Note: the PDK is modified. The flow below ran on ASAP7 with modified .lib files, in which the cells' delays, pin capacitances and power were randomly rescaled. The results are therefore not those of the original ASAP7. The other PDK files (.lef, .gds, wire RC) are unchanged.

File: config.mk
export PLATFORM = asap7
export DESIGN_NAME = iic_access_arbiter_flat
export DESIGN_NICKNAME = d
export VERILOG_FILES = /design/src/rtl/iic_access_arbiter_if.sv /design/src/rtl/iic_access_arbiter.sv /design/src/flat_wrapper.sv
export SDC_FILE = /design/constraint.sdc
export NUM_CORES = 1
export LEC_CHECK = 0
export BUFFER_PORTS_ARGS = -buffer_cell BUFx4_ASAP7_75t_R
export CAP_MARGIN = 15
export CORE_ASPECT_RATIO = 0.5
export CORE_MARGIN = 2
export CORE_UTILIZATION = 48
export CORNER = TC
export CTS_CLUSTER_DIAMETER = 50
export DETAILED_ROUTE_END_ITERATION = 8
export PLACE_DENSITY = 0.73
export SLEW_MARGIN = 20
export SYNTH_ARGS = -nofsm -noshare
export SYNTH_HDL_FRONTEND = slang
export SYNTH_SLANG_ARGS = --single-unit
export TC_NLDM_LIB_FILES = /design/modified/asap7sc7p5t_AO_RVT_TT_nldm_211120.lib /design/modified/asap7sc7p5t_INVBUF_RVT_TT_nldm_220122.lib /design/modified/asap7sc7p5t_OA_RVT_TT_nldm_211120.lib /design/modified/asap7sc7p5t_SIMPLE_RVT_TT_nldm_211120.lib /design/modified/asap7sc7p5t_SEQ_RVT_TT_nldm_220123.lib
File: constraint.sdc
# times in ps, capacitances in fF
create_clock -name CLK -period 259 [get_ports CLK]
set_input_delay 12.95 -clock CLK [delete_from_list [all_inputs] [get_ports CLK]]
set_output_delay 12.95 -clock CLK [all_outputs]
set_load 0.5 [all_outputs]
File: src/rtl/iic_access_arbiter_if.sv
// Bundles the two requester ports and the shared func-module port of iic_access_arbiter.
// slave is the arbiter's view; master drives requests and the func-module responses.
interface iic_access_arbiter_if;
  logic       Req0;
  logic       Req1;
  logic       Rw0;
  logic       Rw1;
  logic [7:0] Addr0;
  logic [7:0] Addr1;
  logic [7:0] Wd0;
  logic [7:0] Wd1;
  logic       Done0;
  logic       Done1;
  logic [7:0] Rd0;
  logic [7:0] Rd1;
  logic       Err0;
  logic       Err1;
  logic [1:0] Start_Sig;
  logic [7:0] Addr_Sig;
  logic [7:0] WrData;
  logic       Done_Sig;
  logic [7:0] RdData;
  logic       Busy;

  modport slave (
    input  Req0, Req1, Rw0, Rw1, Addr0, Addr1, Wd0, Wd1, Done_Sig, RdData,
    output Done0, Done1, Rd0, Rd1, Err0, Err1, Start_Sig, Addr_Sig, WrData, Busy
  );

  modport master (
    output Req0, Req1, Rw0, Rw1, Addr0, Addr1, Wd0, Wd1, Done_Sig, RdData,
    input  Done0, Done1, Rd0, Rd1, Err0, Err1, Start_Sig, Addr_Sig, WrData, Busy
  );
endinterface

File: src/rtl/iic_access_arbiter.sv
// Round-robin sharing of one iic_func_module between two single-byte requesters,
// with a per-transaction timeout so a hung bus cannot starve the other side.
module iic_access_arbiter #(
  parameter int unsigned TO_W     = 12,
  parameter int unsigned TO_LIMIT = 4000
) (
  input logic                  CLK,
  input logic                  RSTn,
  iic_access_arbiter_if.slave  arb_if
);

  typedef enum logic [1:0] {StIdle, StIssue, StRelease} state_e;

  localparam logic [TO_W-1:0] ToLast = TO_W'(TO_LIMIT - 1);

  state_e          state_q, state_d;
  logic            owner_q, owner_d;
  logic            last_q, last_d;
  logic [TO_W-1:0] cnt_q, cnt_d;
  logic [1:0]      start_q, start_d;
  logic [7:0]      addr_q, addr_d;
  logic [7:0]      wdata_q, wdata_d;
  logic            done0_q, done0_d;
  logic            done1_q, done1_d;
  logic [7:0]      rd0_q, rd0_d;
  logic [7:0]      rd1_q, rd1_d;
  logic            err0_q, err0_d;
  logic            err1_q, err1_d;
  logic            busy_q, busy_d;

  logic       req_any;
  logic       gnt;
  logic       sel_rw;
  logic [7:0] sel_addr;
  logic [7:0] sel_wd;
  logic       timeout;

  assign req_any  = arb_if.Req0 | arb_if.Req1;
  // gnt=1 selects R1: sole requester, or a tie where R0 was granted last.
  assign gnt      = arb_if.Req1 & (~arb_if.Req0 | ~last_q);
  assign sel_rw   = gnt ? arb_if.Rw1   : arb_if.Rw0;
  assign sel_addr = gnt ? arb_if.Addr1 : arb_if.Addr0;
  assign sel_wd   = gnt ? arb_if.Wd1   : arb_if.Wd0;
  assign timeout  = (cnt_q == ToLast);

  always_ff @(posedge CLK or negedge RSTn) begin
    if (!RSTn) begin
      state_q <= StIdle;
    end else begin
      state_q <= state_d;
    end
  end

  always_comb begin
    state_d = state_q;
    unique case (state_q)
      StIdle:    if (req_any) state_d = StIssue;
      StIssue:   if (arb_if.Done_Sig || timeout) state_d = StRelease;
      StRelease: if (!arb_if.Done_Sig) state_d = StIdle;
      default:   state_d = StIdle;
    endcase
  end

  always_comb begin
    owner_d = owner_q;
    last_d  = last_q;
    cnt_d   = cnt_q;
    start_d = start_q;
    addr_d  = addr_q;
    wdata_d = wdata_q;
    done0_d = 1'b0;
    done1_d = 1'b0;
    rd0_d   = rd0_q;
    rd1_d   = rd1_q;
    err0_d  = err0_q;
    err1_d  = err1_q;
    unique case (state_q)
      StIdle: begin
        if (req_any) begin
          owner_d = gnt;
          last_d  = gnt;
          cnt_d   = '0;
          start_d = sel_rw ? 2'b10 : 2'b01;
          addr_d  = sel_addr;
          wdata_d = sel_wd;
        end
      end
      StIssue: begin
        cnt_d = cnt_q + 1'b1;
        // Done_Sig wins over a coinciding timeout.
        if (arb_if.Done_Sig) begin
          start_d = 2'b00;
          if (owner_q) begin
            done1_d = 1'b1;
            err1_d  = 1'b0;
            if (start_q == 2'b10) rd1_d = arb_if.RdData;
          end else begin
            done0_d = 1'b1;
            err0_d  = 1'b0;
            if (start_q == 2'b10) rd0_d = arb_if.RdData;
          end
        end else if (timeout) begin
          start_d = 2'b00;
          if (owner_q) begin
            done1_d = 1'b1;
            err1_d  = 1'b1;
            rd1_d   = 8'hFF;
          end else begin
            done0_d = 1'b1;
            err0_d  = 1'b1;
            rd0_d   = 8'hFF;
          end
        end
      end
      StRelease: start_d = 2'b00;
      default:   start_d = 2'b00;
    endcase
    busy_d = (state_d != StIdle);
  end

  always_ff @(posedge CLK or negedge RSTn) begin
    if (!RSTn) begin
      owner_q <= 1'b0;
      last_q  <= 1'b1;
      cnt_q   <= '0;
      start_q <= 2'b00;
      addr_q  <= 8'h00;
      wdata_q <= 8'h00;
      done0_q <= 1'b0;
      done1_q <= 1'b0;
      rd0_q   <= 8'h00;
      rd1_q   <= 8'h00;
      err0_q  <= 1'b0;
      err1_q  <= 1'b0;
      busy_q  <= 1'b0;
    end else begin
      owner_q <= owner_d;
      last_q  <= last_d;
      cnt_q   <= cnt_d;
      start_q <= start_d;
      addr_q  <= addr_d;
      wdata_q <= wdata_d;
      done0_q <= done0_d;
      done1_q <= done1_d;
      rd0_q   <= rd0_d;
      rd1_q   <= rd1_d;
      err0_q  <= err0_d;
      err1_q  <= err1_d;
      busy_q  <= busy_d;
    end
  end

  assign arb_if.Start_Sig = start_q;
  assign arb_if.Addr_Sig  = addr_q;
  assign arb_if.WrData    = wdata_q;
  assign arb_if.Done0     = done0_q;
  assign arb_if.Done1     = done1_q;
  assign arb_if.Rd0       = rd0_q;
  assign arb_if.Rd1       = rd1_q;
  assign arb_if.Err0      = err0_q;
  assign arb_if.Err1      = err1_q;
  assign arb_if.Busy      = busy_q;

endmodule

File: src/flat_wrapper.sv
// flat-port wrapper written by rule: the top's interface ports become plain ports
module iic_access_arbiter_flat 
#(
  parameter int unsigned TO_W     = 12,
  parameter int unsigned TO_LIMIT = 4000
)
  (CLK, RSTn, arb_if_Req0, arb_if_Req1, arb_if_Rw0, arb_if_Rw1, arb_if_Addr0, arb_if_Addr1, arb_if_Wd0, arb_if_Wd1, arb_if_Done_Sig, arb_if_RdData, arb_if_Done0, arb_if_Done1, arb_if_Rd0, arb_if_Rd1, arb_if_Err0, arb_if_Err1, arb_if_Start_Sig, arb_if_Addr_Sig, arb_if_WrData, arb_if_Busy);
  iic_access_arbiter_if arb_if_i ();
  input logic CLK;
  input logic RSTn;
  input wire logic [$bits(arb_if_i.Req0)-1:0] arb_if_Req0;
  input wire logic [$bits(arb_if_i.Req1)-1:0] arb_if_Req1;
  input wire logic [$bits(arb_if_i.Rw0)-1:0] arb_if_Rw0;
  input wire logic [$bits(arb_if_i.Rw1)-1:0] arb_if_Rw1;
  input wire logic [$bits(arb_if_i.Addr0)-1:0] arb_if_Addr0;
  input wire logic [$bits(arb_if_i.Addr1)-1:0] arb_if_Addr1;
  input wire logic [$bits(arb_if_i.Wd0)-1:0] arb_if_Wd0;
  input wire logic [$bits(arb_if_i.Wd1)-1:0] arb_if_Wd1;
  input wire logic [$bits(arb_if_i.Done_Sig)-1:0] arb_if_Done_Sig;
  input wire logic [$bits(arb_if_i.RdData)-1:0] arb_if_RdData;
  output wire logic [$bits(arb_if_i.Done0)-1:0] arb_if_Done0;
  output wire logic [$bits(arb_if_i.Done1)-1:0] arb_if_Done1;
  output wire logic [$bits(arb_if_i.Rd0)-1:0] arb_if_Rd0;
  output wire logic [$bits(arb_if_i.Rd1)-1:0] arb_if_Rd1;
  output wire logic [$bits(arb_if_i.Err0)-1:0] arb_if_Err0;
  output wire logic [$bits(arb_if_i.Err1)-1:0] arb_if_Err1;
  output wire logic [$bits(arb_if_i.Start_Sig)-1:0] arb_if_Start_Sig;
  output wire logic [$bits(arb_if_i.Addr_Sig)-1:0] arb_if_Addr_Sig;
  output wire logic [$bits(arb_if_i.WrData)-1:0] arb_if_WrData;
  output wire logic [$bits(arb_if_i.Busy)-1:0] arb_if_Busy;
  assign arb_if_i.Req0 = arb_if_Req0;
  assign arb_if_i.Req1 = arb_if_Req1;
  assign arb_if_i.Rw0 = arb_if_Rw0;
  assign arb_if_i.Rw1 = arb_if_Rw1;
  assign arb_if_i.Addr0 = arb_if_Addr0;
  assign arb_if_i.Addr1 = arb_if_Addr1;
  assign arb_if_i.Wd0 = arb_if_Wd0;
  assign arb_if_i.Wd1 = arb_if_Wd1;
  assign arb_if_i.Done_Sig = arb_if_Done_Sig;
  assign arb_if_i.RdData = arb_if_RdData;
  assign arb_if_Done0 = arb_if_i.Done0;
  assign arb_if_Done1 = arb_if_i.Done1;
  assign arb_if_Rd0 = arb_if_i.Rd0;
  assign arb_if_Rd1 = arb_if_i.Rd1;
  assign arb_if_Err0 = arb_if_i.Err0;
  assign arb_if_Err1 = arb_if_i.Err1;
  assign arb_if_Start_Sig = arb_if_i.Start_Sig;
  assign arb_if_Addr_Sig = arb_if_i.Addr_Sig;
  assign arb_if_WrData = arb_if_i.WrData;
  assign arb_if_Busy = arb_if_i.Busy;
  iic_access_arbiter #(.TO_W(TO_W), .TO_LIMIT(TO_LIMIT)) u_core (.CLK(CLK), .RSTn(RSTn), .arb_if(arb_if_i));
endmodule
File: asap7_excerpts/config.mk
# Some lines of asap7/config.mk
# The design's config.mk overrides what is set with ?=.
export DONT_USE_CELLS          = *x1p*_ASAP7* *xp*_ASAP7*
export DONT_USE_CELLS          += SDF* ICG*
export PLACE_DENSITY ?= 0.60
export MIN_ROUTING_LAYER       ?= M2
export MIN_CLK_ROUTING_LAYER   ?= M4
export MAX_ROUTING_LAYER       ?= M7
File: asap7_excerpts/tech.lef
# Some lines of asap7/lef/asap7_tech_1x_201209.lef
LAYER M1
  TYPE ROUTING ;
  DIRECTION VERTICAL ;
  PITCH 0.036 ;
  WIDTH 0.018 ;
END M1
LAYER M2
  TYPE ROUTING ;
  DIRECTION HORIZONTAL ;
  WIDTH 0.018 ;
  PITCH 0.045 0.036 ;
END M2
LAYER M3
  TYPE ROUTING ;
  DIRECTION VERTICAL ;
  PITCH 0.036 ;
  WIDTH 0.018 ;
END M3
LAYER M4
  TYPE ROUTING ;
  DIRECTION HORIZONTAL ;
  PITCH 0.048 ;
  WIDTH 0.024 ;
END M4
LAYER M5
  TYPE ROUTING ;
  DIRECTION VERTICAL ;
  PITCH 0.048 ;
  WIDTH 0.024 ;
END M5
LAYER M6
  TYPE ROUTING ;
  DIRECTION HORIZONTAL ;
  PITCH 0.064 ;
  WIDTH 0.032 ;
END M6
LAYER M7
  TYPE ROUTING ;
  DIRECTION VERTICAL ;
  PITCH 0.064 ;
  WIDTH 0.032 ;
  TYPE ROUTING ;
  DIRECTION VERTICAL ;
END M7
# Some lines of asap7/lef/asap7sc7p5t_28_R_1x_220121a.lef
SITE asap7sc7p5t
  CLASS CORE ;
  SIZE 0.054 BY 0.270 ;
END asap7sc7p5t
File: asap7_excerpts/setRC.tcl
# Some lines of asap7/setRC.tcl
# kohm/um and fF/um, for estimates until the routed wires are extracted.
set_layer_rc -layer M2 -resistance 4.62311E-02 -capacitance 1.84542E-01
set_layer_rc -layer M3 -resistance 3.63251E-02 -capacitance 1.53955E-01
set_layer_rc -layer M4 -resistance 2.03083E-02 -capacitance 1.89434E-01
set_layer_rc -layer M5 -resistance 1.93005E-02 -capacitance 1.71593E-01
set_layer_rc -layer M6 -resistance 1.18619E-02 -capacitance 1.76146E-01
set_layer_rc -layer M7 -resistance 1.25311E-02 -capacitance 1.47030E-01
set_wire_rc -signal -resistance 3.23151E-02 -capacitance 1.73323E-01
set_wire_rc -clock -resistance 5.13971E-02 -capacitance 1.44549E-01
File: asap7_excerpts/modified/cells.lib
/* Modified .lib (not the original ASAP7 values) */
/* An excerpt, not the whole library; the values are the modified ones that the flow read. Cells:
   for some kinds of gate, the type with the most total area after synthesis of run 1. Some cells of
   the worst setup path after layout of run 1 are included. Delay tables are given for some arcs of
   that path, cut to the rows and columns near its slews and loads. Where several tables fit an
   arc's edges, the slowest sets its delay; tables that set no delay on this path are left out. The
   other tables are samples, cut to their first index points. Units and nominal conditions, the same
   in each file, are given once. Everything else is left out. */
/* /design/modified/asap7sc7p5t_AO_RVT_TT_nldm_211120.lib (modified) */
library (asap7sc7p5t_AO_RVT_TT_nldm_211120) {
  delay_model : table_lookup;
  capacitive_load_unit (1,ff);
  leakage_power_unit : "1pW";
  time_unit : "1ps";
  voltage_unit : "1V";
  nom_voltage : 0.7;
  lu_table_template (delay_template_7x7_x1) {
    variable_1 : input_net_transition;
    variable_2 : total_output_net_capacitance;
  }
  power_lut_template (power_template_7x7_x1) {
    variable_1 : input_transition_time;
    variable_2 : total_output_net_capacitance;
  }
  cell (AO21x1_ASAP7_75t_R) {
    area : 0.08748;
    leakage_power () {
      value : 184.426;
    }
    pin (Y) {
      direction : output;
      function : "(A1 * A2) + (B)";
      timing () {
        related_pin : "A1";
        timing_sense : positive_unate;
        timing_type : combinational;
        cell_rise (delay_template_7x7_x1) {
          index_1 ("5, 10, 20");
          index_2 ("0.72, 1.44");
          values ( \
            "10.7702, 12.8842", \
            "11.4859, 13.5988", \
            "12.8004, 14.9156" \
          );
        }
      }
      internal_power () {
        related_pin : "B";
        when : "(!A1 * !A2)";
        rise_power (power_template_7x7_x1) {
          index_1 ("5, 10");
          index_2 ("0.72, 1.44, 2.88");
          values ( \
            "0.150597, 0.156638, 0.161583", \
            "0.144399, 0.150098, 0.155225" \
          );
        }
      }
    }
    pin (A1) {
      direction : input;
      capacitance : 0.489302;
      rise_capacitance : 0.489302;
      fall_capacitance : 0.481782;
    }
    pin (A2) {
      direction : input;
      capacitance : 0.501618;
      rise_capacitance : 0.501618;
      fall_capacitance : 0.501257;
    }
    pin (B) {
      direction : input;
      capacitance : 0.502249;
      rise_capacitance : 0.496769;
      fall_capacitance : 0.502249;
    }
  }
}
/* /design/modified/asap7sc7p5t_INVBUF_RVT_TT_nldm_220122.lib (modified) */
library (asap7sc7p5t_INVBUF_RVT_TT_nldm_211120) {
  lu_table_template (delay_template_7x7_x1) {
    variable_1 : input_net_transition;
    variable_2 : total_output_net_capacitance;
  }
  cell (BUFx2_ASAP7_75t_R) {
    area : 0.0729;
    leakage_power () {
      value : 154.161;
    }
    pin (Y) {
      direction : output;
      function : "A";
      timing () {
        related_pin : "A";
        timing_sense : positive_unate;
        timing_type : combinational;
        cell_rise (delay_template_7x7_x1) {
          index_1 ("5, 10");
          index_2 ("1.44, 2.88");
          values ( \
            "9.08372, 10.8622", \
            "10.0372, 11.7783" \
          );
        }
      }
    }
    pin (A) {
      direction : input;
      capacitance : 0.390024;
      rise_capacitance : 0.390024;
      fall_capacitance : 0.389988;
    }
  }
  cell (INVx1_ASAP7_75t_R) {
    area : 0.04374;
    leakage_power () {
      value : 62.9253;
    }
    pin (Y) {
      direction : output;
      function : "!A";
      timing () {
        related_pin : "A";
        timing_sense : negative_unate;
        timing_type : combinational;
        cell_rise (delay_template_7x7_x1) {
          index_1 ("5, 10");
          index_2 ("0.72, 1.44, 2.88");
          values ( \
            "4.28243, 6.10158, 9.65681", \
            "5.3936, 7.20186, 10.734" \
          );
        }
      }
    }
    pin (A) {
      direction : input;
      capacitance : 0.681921;
      rise_capacitance : 0.681921;
      fall_capacitance : 0.681612;
    }
  }
}
/* /design/modified/asap7sc7p5t_OA_RVT_TT_nldm_211120.lib (modified) */
library (asap7sc7p5t_OA_RVT_TT_nldm_211120) {
  lu_table_template (delay_template_7x7_x1) {
    variable_1 : input_net_transition;
    variable_2 : total_output_net_capacitance;
  }
  power_lut_template (power_template_7x7_x1) {
    variable_1 : input_transition_time;
    variable_2 : total_output_net_capacitance;
  }
  cell (OA21x2_ASAP7_75t_R) {
    area : 0.10206;
    leakage_power () {
      value : 254.285;
    }
    pin (Y) {
      direction : output;
      function : "(A1 * B) + (A2 * B)";
      internal_power () {
        related_pin : "B";
        when : "(!A1 * A2)";
        rise_power (power_template_7x7_x1) {
          index_1 ("5, 10, 20");
          index_2 ("1.44, 2.88, 5.76");
          values ( \
            "0.238568, 0.250097, 0.261794", \
            "0.233482, 0.244664, 0.256659", \
            "0.227735, 0.232911, 0.24594" \
          );
        }
      }
    }
    pin (A1) {
      direction : input;
      capacitance : 0.615699;
      rise_capacitance : 0.607331;
      fall_capacitance : 0.615699;
    }
    pin (A2) {
      direction : input;
      capacitance : 0.649229;
      rise_capacitance : 0.648156;
      fall_capacitance : 0.649229;
    }
    pin (B) {
      direction : input;
      capacitance : 0.635646;
      rise_capacitance : 0.635646;
      fall_capacitance : 0.627273;
    }
  }
  cell (OAI21x1_ASAP7_75t_R) {
    area : 0.11664;
    pin (Y) {
      direction : output;
      function : "(!A1 * !A2) + (!B)";
      timing () {
        related_pin : "B";
        timing_sense : negative_unate;
        timing_type : combinational;
        when : "(!A1 * A2)";
        cell_rise (delay_template_7x7_x1) {
          index_1 ("5, 10, 20");
          index_2 ("0.72, 1.44, 2.88");
          values ( \
            "3.3537, 4.20753, 5.90395", \
            "4.33344, 5.25846, 6.92048", \
            "5.73443, 6.99761, 9.05633" \
          );
        }
      }
    }
    pin (A1) {
      direction : input;
      capacitance : 1.23476;
      rise_capacitance : 1.23476;
      fall_capacitance : 1.21773;
    }
    pin (A2) {
      direction : input;
      capacitance : 1.05727;
      rise_capacitance : 1.05727;
      fall_capacitance : 1.05719;
    }
    pin (B) {
      direction : input;
      capacitance : 1.38827;
      rise_capacitance : 1.38589;
      fall_capacitance : 1.38827;
    }
  }
}
/* /design/modified/asap7sc7p5t_SIMPLE_RVT_TT_nldm_211120.lib (modified) */
library (asap7sc7p5t_SIMPLE_RVT_TT_nldm_211120) {
  lu_table_template (delay_template_7x7_x1) {
    variable_1 : input_net_transition;
    variable_2 : total_output_net_capacitance;
  }
  cell (AND2x2_ASAP7_75t_R) {
    area : 0.08748;
    leakage_power () {
      value : 118.331;
    }
    pin (Y) {
      direction : output;
      function : "(A * B)";
      timing () {
        related_pin : "A";
        timing_sense : positive_unate;
        timing_type : combinational;
        cell_rise (delay_template_7x7_x1) {
          index_1 ("5, 10, 20");
          index_2 ("1.44, 2.88");
          values ( \
            "10.5957, 12.5495", \
            "11.2561, 13.2041", \
            "12.5149, 14.4595" \
          );
        }
      }
    }
    pin (A) {
      direction : input;
      capacitance : 0.352828;
      rise_capacitance : 0.352828;
      fall_capacitance : 0.343175;
    }
    pin (B) {
      direction : input;
      capacitance : 0.384215;
      rise_capacitance : 0.383998;
      fall_capacitance : 0.384215;
    }
  }
  cell (NAND2x1_ASAP7_75t_R) {
    area : 0.08748;
    leakage_power () {
      value : 131.379;
    }
    pin (Y) {
      direction : output;
      function : "(!A) + (!B)";
      timing () {
        related_pin : "A";
        timing_sense : negative_unate;
        timing_type : combinational;
        cell_rise (delay_template_7x7_x1) {
          index_1 ("5, 10");
          index_2 ("0.72, 1.44");
          values ( \
            "7.05643, 9.07208", \
            "8.2229, 10.3047" \
          );
        }
      }
    }
    pin (A) {
      direction : input;
      capacitance : 0.732735;
      rise_capacitance : 0.732735;
      fall_capacitance : 0.705939;
    }
    pin (B) {
      direction : input;
      capacitance : 0.732845;
      rise_capacitance : 0.731744;
      fall_capacitance : 0.732845;
    }
  }
  cell (NOR2x1_ASAP7_75t_R) {
    area : 0.08748;
    leakage_power () {
      value : 97.6547;
    }
    pin (Y) {
      direction : output;
      function : "(!A * !B)";
      timing () {
        related_pin : "A";
        timing_sense : negative_unate;
        timing_type : combinational;
        cell_rise (delay_template_7x7_x1) {
          index_1 ("5, 10");
          index_2 ("0.72, 1.44");
          values ( \
            "9.21118, 11.9957", \
            "10.7035, 13.51" \
          );
        }
      }
    }
    pin (A) {
      direction : input;
      capacitance : 0.771047;
      rise_capacitance : 0.742082;
      fall_capacitance : 0.771047;
    }
    pin (B) {
      direction : input;
      capacitance : 0.783229;
      rise_capacitance : 0.783229;
      fall_capacitance : 0.781327;
    }
  }
  cell (OR3x1_ASAP7_75t_R) {
    area : 0.08748;
    leakage_power () {
      value : 125.459;
    }
    pin (Y) {
      direction : output;
      function : "(A) + (B) + (C)";
      timing () {
        related_pin : "B";
        timing_sense : positive_unate;
        timing_type : combinational;
        cell_fall (delay_template_7x7_x1) {
          index_1 ("10, 20, 40");
          index_2 ("1.44, 2.88");
          values ( \
            "23.474, 27.8086", \
            "25.2238, 29.5559", \
            "28.5264, 32.894" \
          );
        }
      }
    }
    pin (A) {
      direction : input;
      capacitance : 0.65066;
      rise_capacitance : 0.65066;
      fall_capacitance : 0.648353;
    }
    pin (B) {
      direction : input;
      capacitance : 0.608368;
      rise_capacitance : 0.595917;
      fall_capacitance : 0.608368;
    }
    pin (C) {
      direction : input;
      capacitance : 0.608683;
      rise_capacitance : 0.59507;
      fall_capacitance : 0.608683;
    }
  }
  cell (OR4x2_ASAP7_75t_R) {
    area : 0.11664;
    pin (Y) {
      direction : output;
      function : "(A) + (B) + (C) + (D)";
      timing () {
        related_pin : "B";
        timing_sense : positive_unate;
        timing_type : combinational;
        cell_fall (delay_template_7x7_x1) {
          index_1 ("20, 40, 80, 160");
          index_2 ("2.88, 5.76, 11.52, 23.04");
          values ( \
            "37.2529, 42.6608, 51.4272, 66.5196", \
            "40.6882, 46.1184, 54.8805, 69.9744", \
            "46.9563, 52.4136, 61.2501, 76.3777", \
            "56.8498, 62.5296, 71.528, 86.9605" \
          );
        }
      }
      timing () {
        related_pin : "D";
        timing_sense : positive_unate;
        timing_type : combinational;
        cell_fall (delay_template_7x7_x1) {
          index_1 ("10, 20, 40");
          index_2 ("1.44, 2.88");
          values ( \
            "33.9337, 37.3771", \
            "35.2927, 38.7253", \
            "37.7474, 41.1888" \
          );
        }
      }
    }
    pin (A) {
      direction : input;
      capacitance : 0.653677;
      rise_capacitance : 0.653677;
      fall_capacitance : 0.652561;
    }
    pin (B) {
      direction : input;
      capacitance : 0.606735;
      rise_capacitance : 0.593844;
      fall_capacitance : 0.606735;
    }
    pin (C) {
      direction : input;
      capacitance : 0.603156;
      rise_capacitance : 0.59064;
      fall_capacitance : 0.603156;
    }
    pin (D) {
      direction : input;
      capacitance : 0.622312;
      rise_capacitance : 0.608779;
      fall_capacitance : 0.622312;
    }
  }
  cell (TIEHIx1_ASAP7_75t_R) {
    area : 0.04374;
    leakage_power () {
      value : 1.48185;
    }
    pin (H) {
      direction : output;
      function : "1";
    }
  }
}
/* /design/modified/asap7sc7p5t_SEQ_RVT_TT_nldm_220123.lib (modified) */
library (asap7sc7p5t_SEQ_RVT_TT_nldm_220123) {
  lu_table_template (delay_template_7x7) {
    variable_1 : input_net_transition;
    variable_2 : total_output_net_capacitance;
  }
  power_lut_template (passive_power_template_7x1) {
    variable_1 : input_transition_time;
  }
  cell (DFFASRHQNx1_ASAP7_75t_R) {
    area : 0.37908;
    leakage_power () {
      value : 314.525;
    }
    pin (QN) {
      direction : output;
      function : "IQN";
      timing () {
        related_pin : "CLK";
        timing_sense : non_unate;
        timing_type : rising_edge;
        cell_fall (delay_template_7x7) {
          index_1 ("10, 20, 40");
          index_2 ("2.88, 5.76, 11.52");
          values ( \
            "58.6036, 70.0183, 88.3949", \
            "61.4603, 72.877, 91.2551", \
            "66.2778, 77.698, 96.0891" \
          );
        }
      }
    }
    pin (CLK) {
      direction : input;
      capacitance : 0.398093;
      rise_capacitance : 0.398093;
      fall_capacitance : 0.396543;
      internal_power () {
        when : "(!D * !RESETN * !SETN * !QN)";
        rise_power (passive_power_template_7x1) {
          index_1 ("5, 10");
          values ( \
            "0.437903, 0.433137" \
          );
        }
      }
    }
    pin (D) {
      direction : input;
      capacitance : 0.483044;
      rise_capacitance : 0.483044;
      fall_capacitance : 0.480529;
    }
    pin (RESETN) {
      direction : input;
      capacitance : 0.636219;
      rise_capacitance : 0.636219;
      fall_capacitance : 0.634099;
    }
    pin (SETN) {
      direction : input;
      capacitance : 0.928327;
      rise_capacitance : 0.926426;
      fall_capacitance : 0.928327;
    }
    ff (IQN,IQNN) {
      clear : "!SETN";
      clocked_on : "CLK";
      next_state : "!D";
      preset : "!RESETN";
    }
  }
}
# results with the modified .lib
# == Yosys cells after proc, flatten, opt, wreduce, memory -nomap -nowiden ==
# Cells that the tools add are included.
# totals
elab_cells,79
reg_bits,55
# classes
n_reduce_logical,12
mux,39
addsub,1
n_eq_ne,7
bitwise,6
# ops
cell,n
8-bit 2-to-1 mux,11
12-bit case mux with 2 select lines,1
1-bit 2-to-1 mux,17
2-bit 2-to-1 mux,7
12-bit by 1-bit adder with 12-bit output (second input constant),1
12-bit equality test (second input constant),1
12-bit 2-to-1 mux,1
4-bit AND reduction,2
2-bit case mux with 3 select lines,1
2-bit AND reduction,3
3-bit AND reduction,2
2-bit nonzero test,3
2-bit equality test (second input constant),2
2-bit by 1-bit != test with 1-bit output (second input constant),2
2-bit case mux with 2 select lines,1
3-bit by 2-bit != test with 1-bit output (second input constant),1
1-bit inverter,3
2-bit by 1-bit equality test with 1-bit output (second input constant),1
2-bit logical NOT,1
1-bit bitwise OR,2
1-bit bitwise AND,1
1-bit logical OR,1

# == Longest topological paths before layout ==
# Gate-level depths: netlist of run 1.
# depth
ltp_word,7
depth_mapped,6

# == Worst setup path after synthesis of run 1 ==
# No wires, ideal clock.
# synth_timing
path_kind,flip-flop to flip-flop
from,register u_core.cnt_q[2]
to,register u_core.cnt_q[9]
stages_incl_launch_ff,5
arrival_ps,167.2
path_buffers,0
required_ps,243.2
setup_ps,15.8
slack_ps,75.9
path_cell_list,DFFASRHQNx1 OR4x2 OR3x1 OR4x2 OAI21x1
# synth_via
elab_chain_cells,2
# synth_lines
element,line_no,source
start: declaration,iic_access_arbiter.sv:19,"logic [TO_W-1:0] cnt_q, cnt_d;"
start signal: assignment,iic_access_arbiter.sv:139,cnt_q <= cnt_d;
12-bit by 1-bit adder with 12-bit output,iic_access_arbiter.sv:89,cnt_d = cnt_q + 1'b1;
12-bit case mux with 2 select lines,iic_access_arbiter.sv:77,unique case (state_q)
# No other way between the ends.
# A chain may end at the register's enable or synchronous reset.

# == Worst setup path after layout of run 1 ==
# layout_timing
from,register u_core.cnt_q[1]
to,register u_core.cnt_q[9]
# The elaborated chain is that of the path after synthesis.

# == Cells and area after synthesis of run 1, for the excerpt's cell types ==
# synth_cells_by_type
cell,n,total_area_um2
DFFASRHQNx1,55,20.849
AO21x1,60,5.249
OA21x2,43,4.389
INVx1,49,2.143
BUFx2,25,1.822
OR3x1,15,1.312
OAI21x1,9,1.050
NAND2x1,6,0.525
AND2x2,5,0.437
NOR2x1,5,0.437
OR4x2,2,0.233
TIEHIx1,1,0.044
other types (14),68,7.800
total,343,46.292

# == Worst setup path after layout of run 1, arc by arc ==
# Extracted parasitics: loads include the wires, and delays are computed at the effective capacitance, not at the whole load.
# layout_path_start
path_kind,flip-flop to flip-flop
launch_clock_arrival_ps,28.8
# layout_arcs
cell,arc,edges,input_wire_delay_ps,input_slew_ps,fanout,output_load_fF,arc_delay_ps
DFFASRHQNx1,CLK -> QN,rise -> fall,0.0,13.9,6,5.30,68.9
OR4x2,B -> Y,fall -> fall,0.8,47.7,8,6.67,48.2
OR3x1,B -> Y,fall -> fall,1.4,27.9,3,2.33,29.1
OR4x2,D -> Y,fall -> fall,0.3,17.6,1,1.48,35.0
OAI21x1,B -> Y,fall -> rise,0.2,12.8,1,0.55,4.5
# layout_path_end
arrival_ps,217.0
required_ps,272.8
slack_ps,55.7

# results with the modified .lib
==> results of run 1 <==
-- registers in the layout (all words and copies together), names as in the netlist, 2 cells and up --
name,cells
u_core.arb_if.Addr_Sig,8
u_core.arb_if.Rd0,8
u_core.state_q,2
u_core.arb_if.WrData,8
u_core.arb_if.Start_Sig,2
u_core.cnt_q,12
u_core.arb_if.Rd1,8
-- metal layers --
| layer | part of all wire | wire [um] | global-route usage |
|---|---|---|---|
| M2 | 0.38 | 412 | 0.1453 |
| M3 | 0.44 | 476 | 0.1223 |
| M4 | 0.13 | 142 | 0.03429 |
| M5 | 0.044 | 48 | 0.02072 |
| M6 | 0 | 0 | 0 |
| M7 | 0 | 0 | 0 |
-- logic make-up (layout without fill, tap and decap cells) --
| group | Yosys count | after routing |
|---|---|---|
| compound gates | 159 | 159 |
| buf+inv | 79 | 152 |
| flops | 55 | 55 |
| other cells | 1 | 55 |
| simple gates | 49 | 49 |
-- power breakdown --
| group | internal [uW] | switching [uW] | total, uW |
|---|---|---|---|
| Clock | 93.4 | 67.8 | 161 |
| Combinational | 593 | 312 | 906 |
| Sequential | 610 | 50.7 | 661 |
| Total | 1300 | 431 | 1730 |
-- area by class of cell --
cell class / instances / share of cell area
inverter: 49 / 0.03690
clock buffer: 8 / 0.01456
timing repair buffer: 95 / 0.1632
tie: 55 / 0.04142
sequential: 55 / 0.3589
tap: 50 / 0.02510
multi-input combinational: 208 / 0.3599
-- critical path: stages, from the launching register on --
cell and delay (ps):
DFFASRHQNx1 69, OR4x2 48, OR3x1 29, OR4x2 35, OAI21x1 4
-- timing repair --
action / in CTS / in global routing
setup buffers: 0 / 0
hold buffers: 5 / 0
endpoints found under the hold margin: 55 / 0
-- final timing paths --
check,startpoint,end,slack (ps),depth (start not counted)
min in group asynchronous,RSTn,u_core.arb_if.Addr_Sig[2],2,4
max,u_core.cnt_q[1],u_core.cnt_q[9],56,4
max reg2reg,u_core.cnt_q[1],u_core.cnt_q[9],56,4
min,arb_if_Rw0,u_core.arb_if.Start_Sig[0],0.6,3
min reg2reg,u_core.cnt_q[11],u_core.cnt_q[11],46,1
max in group asynchronous,RSTn,u_core.cnt_q[0],206,5
-- through the flow --
stage | power, uW | hold WS, ps | instances | util
after global placement | 1563 | 20.65 | 507 | 0.6095
final | 1728 | 0.6239 | 520 | 0.6225
after global routing | 1777 | 0.1453 | 520 | 0.6225
after detailed placement | 1575 | 19.51 | 507 | 0.6095
after floorplan | 1333 | -9.717 | 397 | -
after CTS | 1732 | 0.06466 | 520 | 0.6225
-- placed cells by master, fill, tap and decap left out, types with 9 or more instances in the layout --
master	netlist	routed
OR3x1	15	15
OA211x2	36	36
BUFx4	0	91
OAI21x1	9	9
DFFASRHQNx1	55	55
TIEHIx1	1	55
AO21x1	60	60
OA21x2	43	43
INVx1	49	49
==> results.sh, run 1 <==
export IMPL_ys_warn_count=1
export IMPL_area_growth_syn_to_layout_pct=25.48
export IMPL_synthSimpleGateAreaFrac=0.09858
export IMPL_grt_pass1_vias=3374
export IMPL_synth_cells=343
export IMPL_vdd_drop_max_uv=7117
export IMPL_synth_cell_types=26
export IMPL_maxCapViolations=0
export IMPL_ys_seq_elements=55
export IMPL_fin_setup_tns_ps=0
export IMPL_num_vias=3677
export IMPL_setup_violations=0
export IMPL_dp_hpwl_um=812.9
export IMPL_chipWidth_um=17.89
export IMPL_start_kind="flop"
export IMPL_synth_fa_ha_area_frac=0
export IMPL_status="completed"
export IMPL_drcViolationCount=0
export IMPL_fin_area_um2=58.09
export IMPL_setup_slack_ps=55.71
export IMPL_synth_comb_area_leader="compound AO/OA/AOI/OAI gates"
export IMPL_grt_setup_unrepaired="no"
export IMPL_cts_buffer_depth=2
export IMPL_seqCellArea_um2=20.85
export IMPL_drt_iter0_drc=126
export IMPL_drive_gt1_frac=0.4106
export IMPL_synthTopCellsByArea="DFFASRHQNx1 45%, AO21x1 11%, OA21x2 9.5%, OA211x2 9.1%, INVx1 4.6%"
export IMPL_dieArea_um2=195.8
export IMPL_htreeDepth=2
export IMPL_critical_path_class="reg -> reg"
export IMPL_maxSlewHeadroom=0.7206
export IMPL_grt_max_degree=37
export IMPL_cts_root_buf="BUFx4"
export IMPL_tightest_slew_ps=89.41
export IMPL_hp_class="in -> reg"
export IMPL_ctsResizeCount=0
export IMPL_finalHoldViolCount=0
export IMPL_period_minus_slack_ps=203.3
export IMPL_coreArea_um2=93.31
export IMPL_wirelength_um=1079
export IMPL_grt_pass1_wl_um=1708
export IMPL_synthMostInstantiatedCell="AO21x1"
export IMPL_avgSynthCellArea_um2=0.1350
export IMPL_grt_usage=0.06587
export IMPL_nNetsFinal=516
export IMPL_synthTopCellsByCount="60 x AO21x1, 55 x DFFASRHQNx1, 49 x INVx1"
export IMPL_cp_max_fo=8
export IMPL_multi_input_area_um2=20.91
export IMPL_synth_xor_area_frac=0
export IMPL_initial_core_util=0.4961
export IMPL_numCtsBuffers=5
export IMPL_die_y_um=10.94
export IMPL_synth_main_ff_cell="DFFASRHQNx1"
export IMPL_placed_area_um2=56.88
export IMPL_clk_latency_ps=29
export IMPL_cp_required_ps=273
export IMPL_fin_crit_sh=0.7849
export IMPL_cp_arrival_ps=217
export IMPL_crit_path_end_kind="flop"
export IMPL_num_antenna_cells=0
export IMPL_clkTransAtPathRegs_ps=14
export IMPL_grt_overflow=0
export IMPL_netlist_area_um2=46.29
export IMPL_slew_viol_final=0
export IMPL_place_congestion=0.5624
export IMPL_row_count=25
export IMPL_detail_route_antenna_nets=0
export IMPL_synth_compound_area_frac=0.3531
export IMPL_fmax_mhz=4919
export IMPL_powerDensity_nw_per_um2=29740
export IMPL_async_flop_share=1.000
export IMPL_drt_pass1_iter_count=4
export IMPL_io_buffers=85
export IMPL_dp_slack_ps=59.96
export IMPL_routedWlPerCell_um=2.075
export IMPL_clock_skew_ps=1.778
export IMPL_cts_tree="done"
export IMPL_power_leakage_uw=0.05485
export IMPL_cts_sinks=55
export IMPL_synth_top_area_frac=0.4504
export IMPL_synth_area_leader_cell="DFFASRHQNx1"
export IMPL_detail_route_vias_per_cell=7.071
export IMPL_io_pins=86
export IMPL_yosysSeqAreaShare=0.4504
export IMPL_num_fill_cells=523
Power figures use the tool's default switching activity.
==> inputs of run 2 (changes only) <==
==> constraint.sdc (replaced) <==
# times in ps, capacitances in fF
create_clock -name CLK -period 192 [get_ports CLK]
set_input_delay 9.6 -clock CLK [delete_from_list [all_inputs] [get_ports CLK]]
set_output_delay 9.6 -clock CLK [all_outputs]
set_load 0.5 [all_outputs]
# results with the modified .lib
==> results.sh, run 2 (same netlist as run 1, synthesis figures left out) <==
export IMPL_drt_pass1_iter_count=4
export IMPL_layout_commonest_cell="BUFx4"
export IMPL_cts_buffer_depth=2
export IMPL_cts_sinks=55
export IMPL_grt_max_degree=55
export IMPL_vdd_drop_max_uv=9377
export IMPL_pwr_share_clk=0.086
export IMPL_fin_crit_sh=0.9369
export IMPL_initial_core_util=0.4961
export IMPL_coreArea_um2=93.31
export IMPL_grt_usage=0.06783
export IMPL_power_leakage_uw=0.05793
export IMPL_use_m4=0.03925
export IMPL_fmax_mhz=5559
export IMPL_path_cells="OR4x2 > BUFx3 > NOR2x1 > AO21x1 > BUFx3 > AO21x1"
export IMPL_grt_pass1_wl_um=1765
export IMPL_drt_iter0_drc=95
export IMPL_clkTransAtPathRegs_ps=14
export IMPL_num_vias=3755
export IMPL_area_growth_syn_to_layout_pct=28.82
export IMPL_detail_route_antenna_nets=0
export IMPL_largest_register_ffs=12
export IMPL_htreeDepth=2
export IMPL_cp_top_family="simple AND/OR/NAND/NOR gates"
export IMPL_hp_class="in -> reg"
export IMPL_power_uw=2365
export IMPL_maxSlewHeadroom=0.6068
export IMPL_setup_violations=0
export IMPL_ctsResizeCount=0
export IMPL_switching_share=0.2460
export IMPL_slew_viol_final=0
export IMPL_place_congestion=0.5532
export IMPL_slowest_stage="DFFASRHQNx1"
export IMPL_dp_hpwl_um=822.2
export IMPL_status="completed"
export IMPL_fin_setup_tns_ps=0
export IMPL_dieArea_um2=195.8
export IMPL_gr_usage_m3=0.1298
export IMPL_cp_required_ps=207
export IMPL_row_count=25
export IMPL_num_antenna_cells=0
export IMPL_p_sw_uw=581.7
export IMPL_sequentialPowerShare=0.368
export IMPL_cts_root_buf="BUFx4"
export IMPL_routedWlPerCell_um=2.000
export IMPL_top_register="u_core.cnt_q"
export IMPL_finalHoldViolCount=0
export IMPL_layout_common_cells="92 x BUFx4, 60 x AO21x1, 55 x DFFASRHQNx1, 55 x TIEHIx1, 49 x INVx1"
export IMPL_critPathMaxStageDelay_ps=51
export IMPL_clk_latency_ps=30
export IMPL_clock_skew_ps=2.648
export IMPL_io_buffers=85
export IMPL_drcViolationCount=0
export IMPL_wirelength_um=1078
export IMPL_grt_use_m2=0.1441
export IMPL_grt_pass1_vias=3510
export IMPL_power_internal_uw=1783
export IMPL_critical_path_class="reg -> reg"
export IMPL_cp_max_fo=21
export IMPL_pwr_share_comb=0.547
export IMPL_io_pins=86
export IMPL_grt_overflow=0
export IMPL_period_minus_slack_ps=179.9
export IMPL_crit_path_end_kind="flop"
export IMPL_drive_gt1_frac=0.4335
export IMPL_detail_route_vias_per_cell=6.967
export IMPL_chipWidth_um=17.89
export IMPL_start_kind="flop"
export IMPL_cp_arrival_ps=195
export IMPL_top_usage_layer="M2"
export IMPL_nNetsFinal=535
export IMPL_cts_tree="done"
export IMPL_die_y_um=10.94
export IMPL_setup_slack_ps=12.11
export IMPL_powerDensity_nw_per_um2=39660
export IMPL_hold_ws_ps=1.936
export IMPL_grt_setup_unrepaired="no"
export IMPL_maxCapViolations=0
export IMPL_dp_slack_ps=15.07
export IMPL_critPathBufInv=2
export IMPL_tightest_slew_ps=125.8
export IMPL_numCtsBuffers=5
run 2: worst paths after layout:
path	startpoint	to	slack, ps	depth (start not counted)
worst min-delay path	arb_if_Done_Sig	u_core.state_q[1]	2	3
max in group asynchronous	RSTn	u_core.arb_if.WrData[5]	126	6
worst min register to register	u_core.cnt_q[11]	u_core.cnt_q[11]	45	1
worst max register to register	u_core.cnt_q[3]	u_core.arb_if.Rd0[1]	12	6
min in group asynchronous	RSTn	u_core.last_q	8	6
worst max-delay path	u_core.cnt_q[3]	u_core.arb_if.Rd0[1]	12	6
run 2: per-stage QoR:
stage,std cells,utilization,cell area [um^2]
final,539,0.6391,59.63
after global routing,539,0.6391,59.63
after CTS,539,0.6391,59.63
after detailed placement,523,0.6245,58.28
after global placement,523,0.6245,58.28
after floorplan,397,-,48.65
run 2: timing repair:
item                                   CTS  global route
setup endpoints to repair                0             0
setup buffers                            0             0
hold buffers                             8             0
endpoints found under the hold margin   57             0
run 2: metal layers:
layer | wire length [um] | vias to the layer above
M1 | - | 1424
M2 | 382 | 2011
M3 | 495 | 271
M4 | 155 | 49
M5 | 44 | 0
M6 | 0 | 0
M7 | 0 | -
run 2: cell type report:
class / instances / area (um^2)
fill: 471 / 33.68
multi-input combinational: 208 / 20.91
sequential: 55 / 20.85
timing repair buffer: 114 / 11.10
tie: 55 / 2.406
inverter: 49 / 2.143
tap: 50 / 1.458
clock buffer: 7 / 0.7144
clock inverter: 1 / 0.05832
run 2: power groups by stage:
stage	clock network, uW	registers (uW)	logic [uW]
final	202	870	1290
after floorplan	0	877	921
after global routing	215	876	1350
after detailed placement	0	883	1290
after global placement	0	882	1280
after CTS	205	871	1300
run 2: worst register-to-register path, delay by kind of cell, from the launching register on:
family | cells | stage delay [ps]
flops | 1 | 51
simple gates | 2 | 57
compound gates | 2 | 29
buf+inv | 2 | 29
==> inputs of run 3 (changes only) <==
--- a/config.mk
+++ b/config.mk
@@ -8,12 +8,12 @@
 export BUFFER_PORTS_ARGS = -buffer_cell BUFx4_ASAP7_75t_R
 export CAP_MARGIN = 15
 export CORE_ASPECT_RATIO = 0.5
-export CORE_MARGIN = 2
 export CORE_UTILIZATION = 48
 export CORNER = TC
 export CTS_CLUSTER_DIAMETER = 50
 export DETAILED_ROUTE_END_ITERATION = 8
 export PLACE_DENSITY = 0.73
+export SETUP_SLACK_MARGIN = 15.0
 export SLEW_MARGIN = 20
 export SYNTH_ARGS = -nofsm -noshare
 export SYNTH_HDL_FRONTEND = slang
==> constraint.sdc (replaced) <==
# times in ps, capacitances in fF
create_clock -name CLK -period 200 [get_ports CLK]
set_input_delay 10 -clock CLK [delete_from_list [all_inputs] [get_ports CLK]]
set_output_delay 10 -clock CLK [all_outputs]
set_load 0.5 [all_outputs]
# results with the modified .lib
==> results.sh, run 3 (same netlist as run 1, synthesis figures left out) <==
export IMPL_num_vias=3660
export IMPL_place_congestion=0.5351
export IMPL_grt_usage=0.08866
export IMPL_nNetsFinal=527
export IMPL_status="completed"
export IMPL_grt_pass1_wl_um=1618
export IMPL_drt_pass1_iter_count=4
export IMPL_largest_register_ffs=12
export IMPL_grt_overflow=0
export IMPL_powerDensity_nw_per_um2=38650
export IMPL_chipWidth_um=15.89
export IMPL_top_usage_layer="M2"
export IMPL_vdd_drop_max_uv=9788
export IMPL_dpl_cell_count=519
export IMPL_dp_hpwl_um=735.8
export IMPL_clk_latency_ps=29
export IMPL_cp_required_ps=214
export IMPL_hp_class="in -> reg"
export IMPL_finalHoldViolCount=0
export IMPL_cts_buffer_depth=2
export IMPL_cts_sinks=55
export IMPL_ctsResizeCount=0
export IMPL_postCtsHoldBufs=4
export IMPL_grt_use_m2=0.1971
export IMPL_cts_root_buf="BUFx4"
export IMPL_grt_max_degree=56
export IMPL_routedWlPerCell_um=1.878
export IMPL_clkTransAtPathRegs_ps=14
export IMPL_drt_iter0_drc=123
export IMPL_hold_ws_ps=1.438
export IMPL_htreeDepth=2
export IMPL_fmax_mhz=5575
export IMPL_drive_gt1_frac=0.4241
export IMPL_clock_skew_ps=1.635
export IMPL_crit_path_end_kind="flop"
export IMPL_row_count=25
export IMPL_io_pins=86
export IMPL_maxCapViolations=0
export IMPL_maxSlewHeadroom=0.5991
export IMPL_cts_post_setup_buffers_inserted=0
export IMPL_cts_tree="done"
export IMPL_gr_usage_m3=0.1711
export IMPL_critical_path_class="reg -> reg"
export IMPL_detail_route_antenna_nets=0
export IMPL_coreArea_um2=93.31
export IMPL_slew_viol_final=0
export IMPL_setup_slack_ps=20.63
export IMPL_fin_setup_tns_ps=0
export IMPL_setup_violations=0
export IMPL_layout_commonest_cell="BUFx4"
export IMPL_layout_common_cells="92 x BUFx4, 60 x AO21x1, 55 x DFFASRHQNx1, 55 x TIEHIx1, 49 x INVx1"
export IMPL_dp_slack_ps=21.69
export IMPL_period_minus_slack_ps=179.4
export IMPL_tightest_slew_ps=128.3
export IMPL_area_growth_syn_to_layout_pct=27.43
export IMPL_grt_setup_unrepaired="no"
export IMPL_post_route_util=0.6322
export IMPL_num_antenna_cells=0
export IMPL_cp_max_fo=8
export IMPL_grt_pass1_vias=3530
export IMPL_initial_core_util=0.4961
export IMPL_io_buffers=85
export IMPL_cp_arrival_ps=194
export IMPL_die_y_um=8.944
export IMPL_use_m4=0.04664
export IMPL_wirelength_um=997
export IMPL_detail_route_vias_per_cell=6.893
export IMPL_start_kind="flop"
export IMPL_dieArea_um2=142.1
export IMPL_instances_no_fill=531
export IMPL_power_leakage_uw=0.05668
export IMPL_drcViolationCount=0
export IMPL_fin_crit_sh=0.8968
export IMPL_top_register="u_core.cnt_q"
export IMPL_numCtsBuffers=5
## run 3: path summary, 6_finish.rpt
check,start,endpoint,cells past startpoint,slack (ps)
worst max-delay path,u_core.cnt_q[3],u_core.cnt_q[9],4,21
worst min-delay path,arb_if_Done_Sig,u_core.state_q[1],3,1
worst max register to register,u_core.cnt_q[3],u_core.cnt_q[9],4,21
worst min register to register,u_core.cnt_q[11],u_core.cnt_q[11],1,46
max in group asynchronous,RSTn,u_core.last_q,3,142
min in group asynchronous,RSTn,u_core.arb_if.WrData[1],3,10
## run 3: metal layers
metal / wire, um / up-vias
M1: - / 1408
M2: 366 / 1964
M3: 463 / 242
M4: 133 / 46
M5: 33 / 0
M6: 0 / 0
M7: 0 / -
## run 3: worst max-delay path, stage by stage, from the launching register on
cell	delay, ps
DFFASRHQNx1	50
OR4x2	45
OR3x1	29
OR4x2	35
OAI21x1	5
## run 3: report_power, final
| part | switching [uW] | leakage [uW] | internal, uW |
|---|---|---|---|
| Combinational | 422 | 0.0451 | 820 |
| Sequential | 52.0 | 0.0106 | 790 |
| Clock | 88.3 | 0.00101 | 107 |
## run 3: per-stage QoR
stage	total power (uW)	instance area [um^2]
final	2280	58.99
after global routing	2343	58.99
after CTS	2284	58.99
after detailed placement	2093	57.93
after global placement	2078	57.93
after floorplan	1726	48.65
## run 3: area by class of cell
type	count	area (um^2)
clock buffer	7	0.7144
fill	504	34.32
inverter	49	2.143
tap	50	1.458
clock inverter	1	0.05832
multi-input combinational	208	20.91
tie	55	2.406
sequential	55	20.85
timing repair buffer	106	10.45
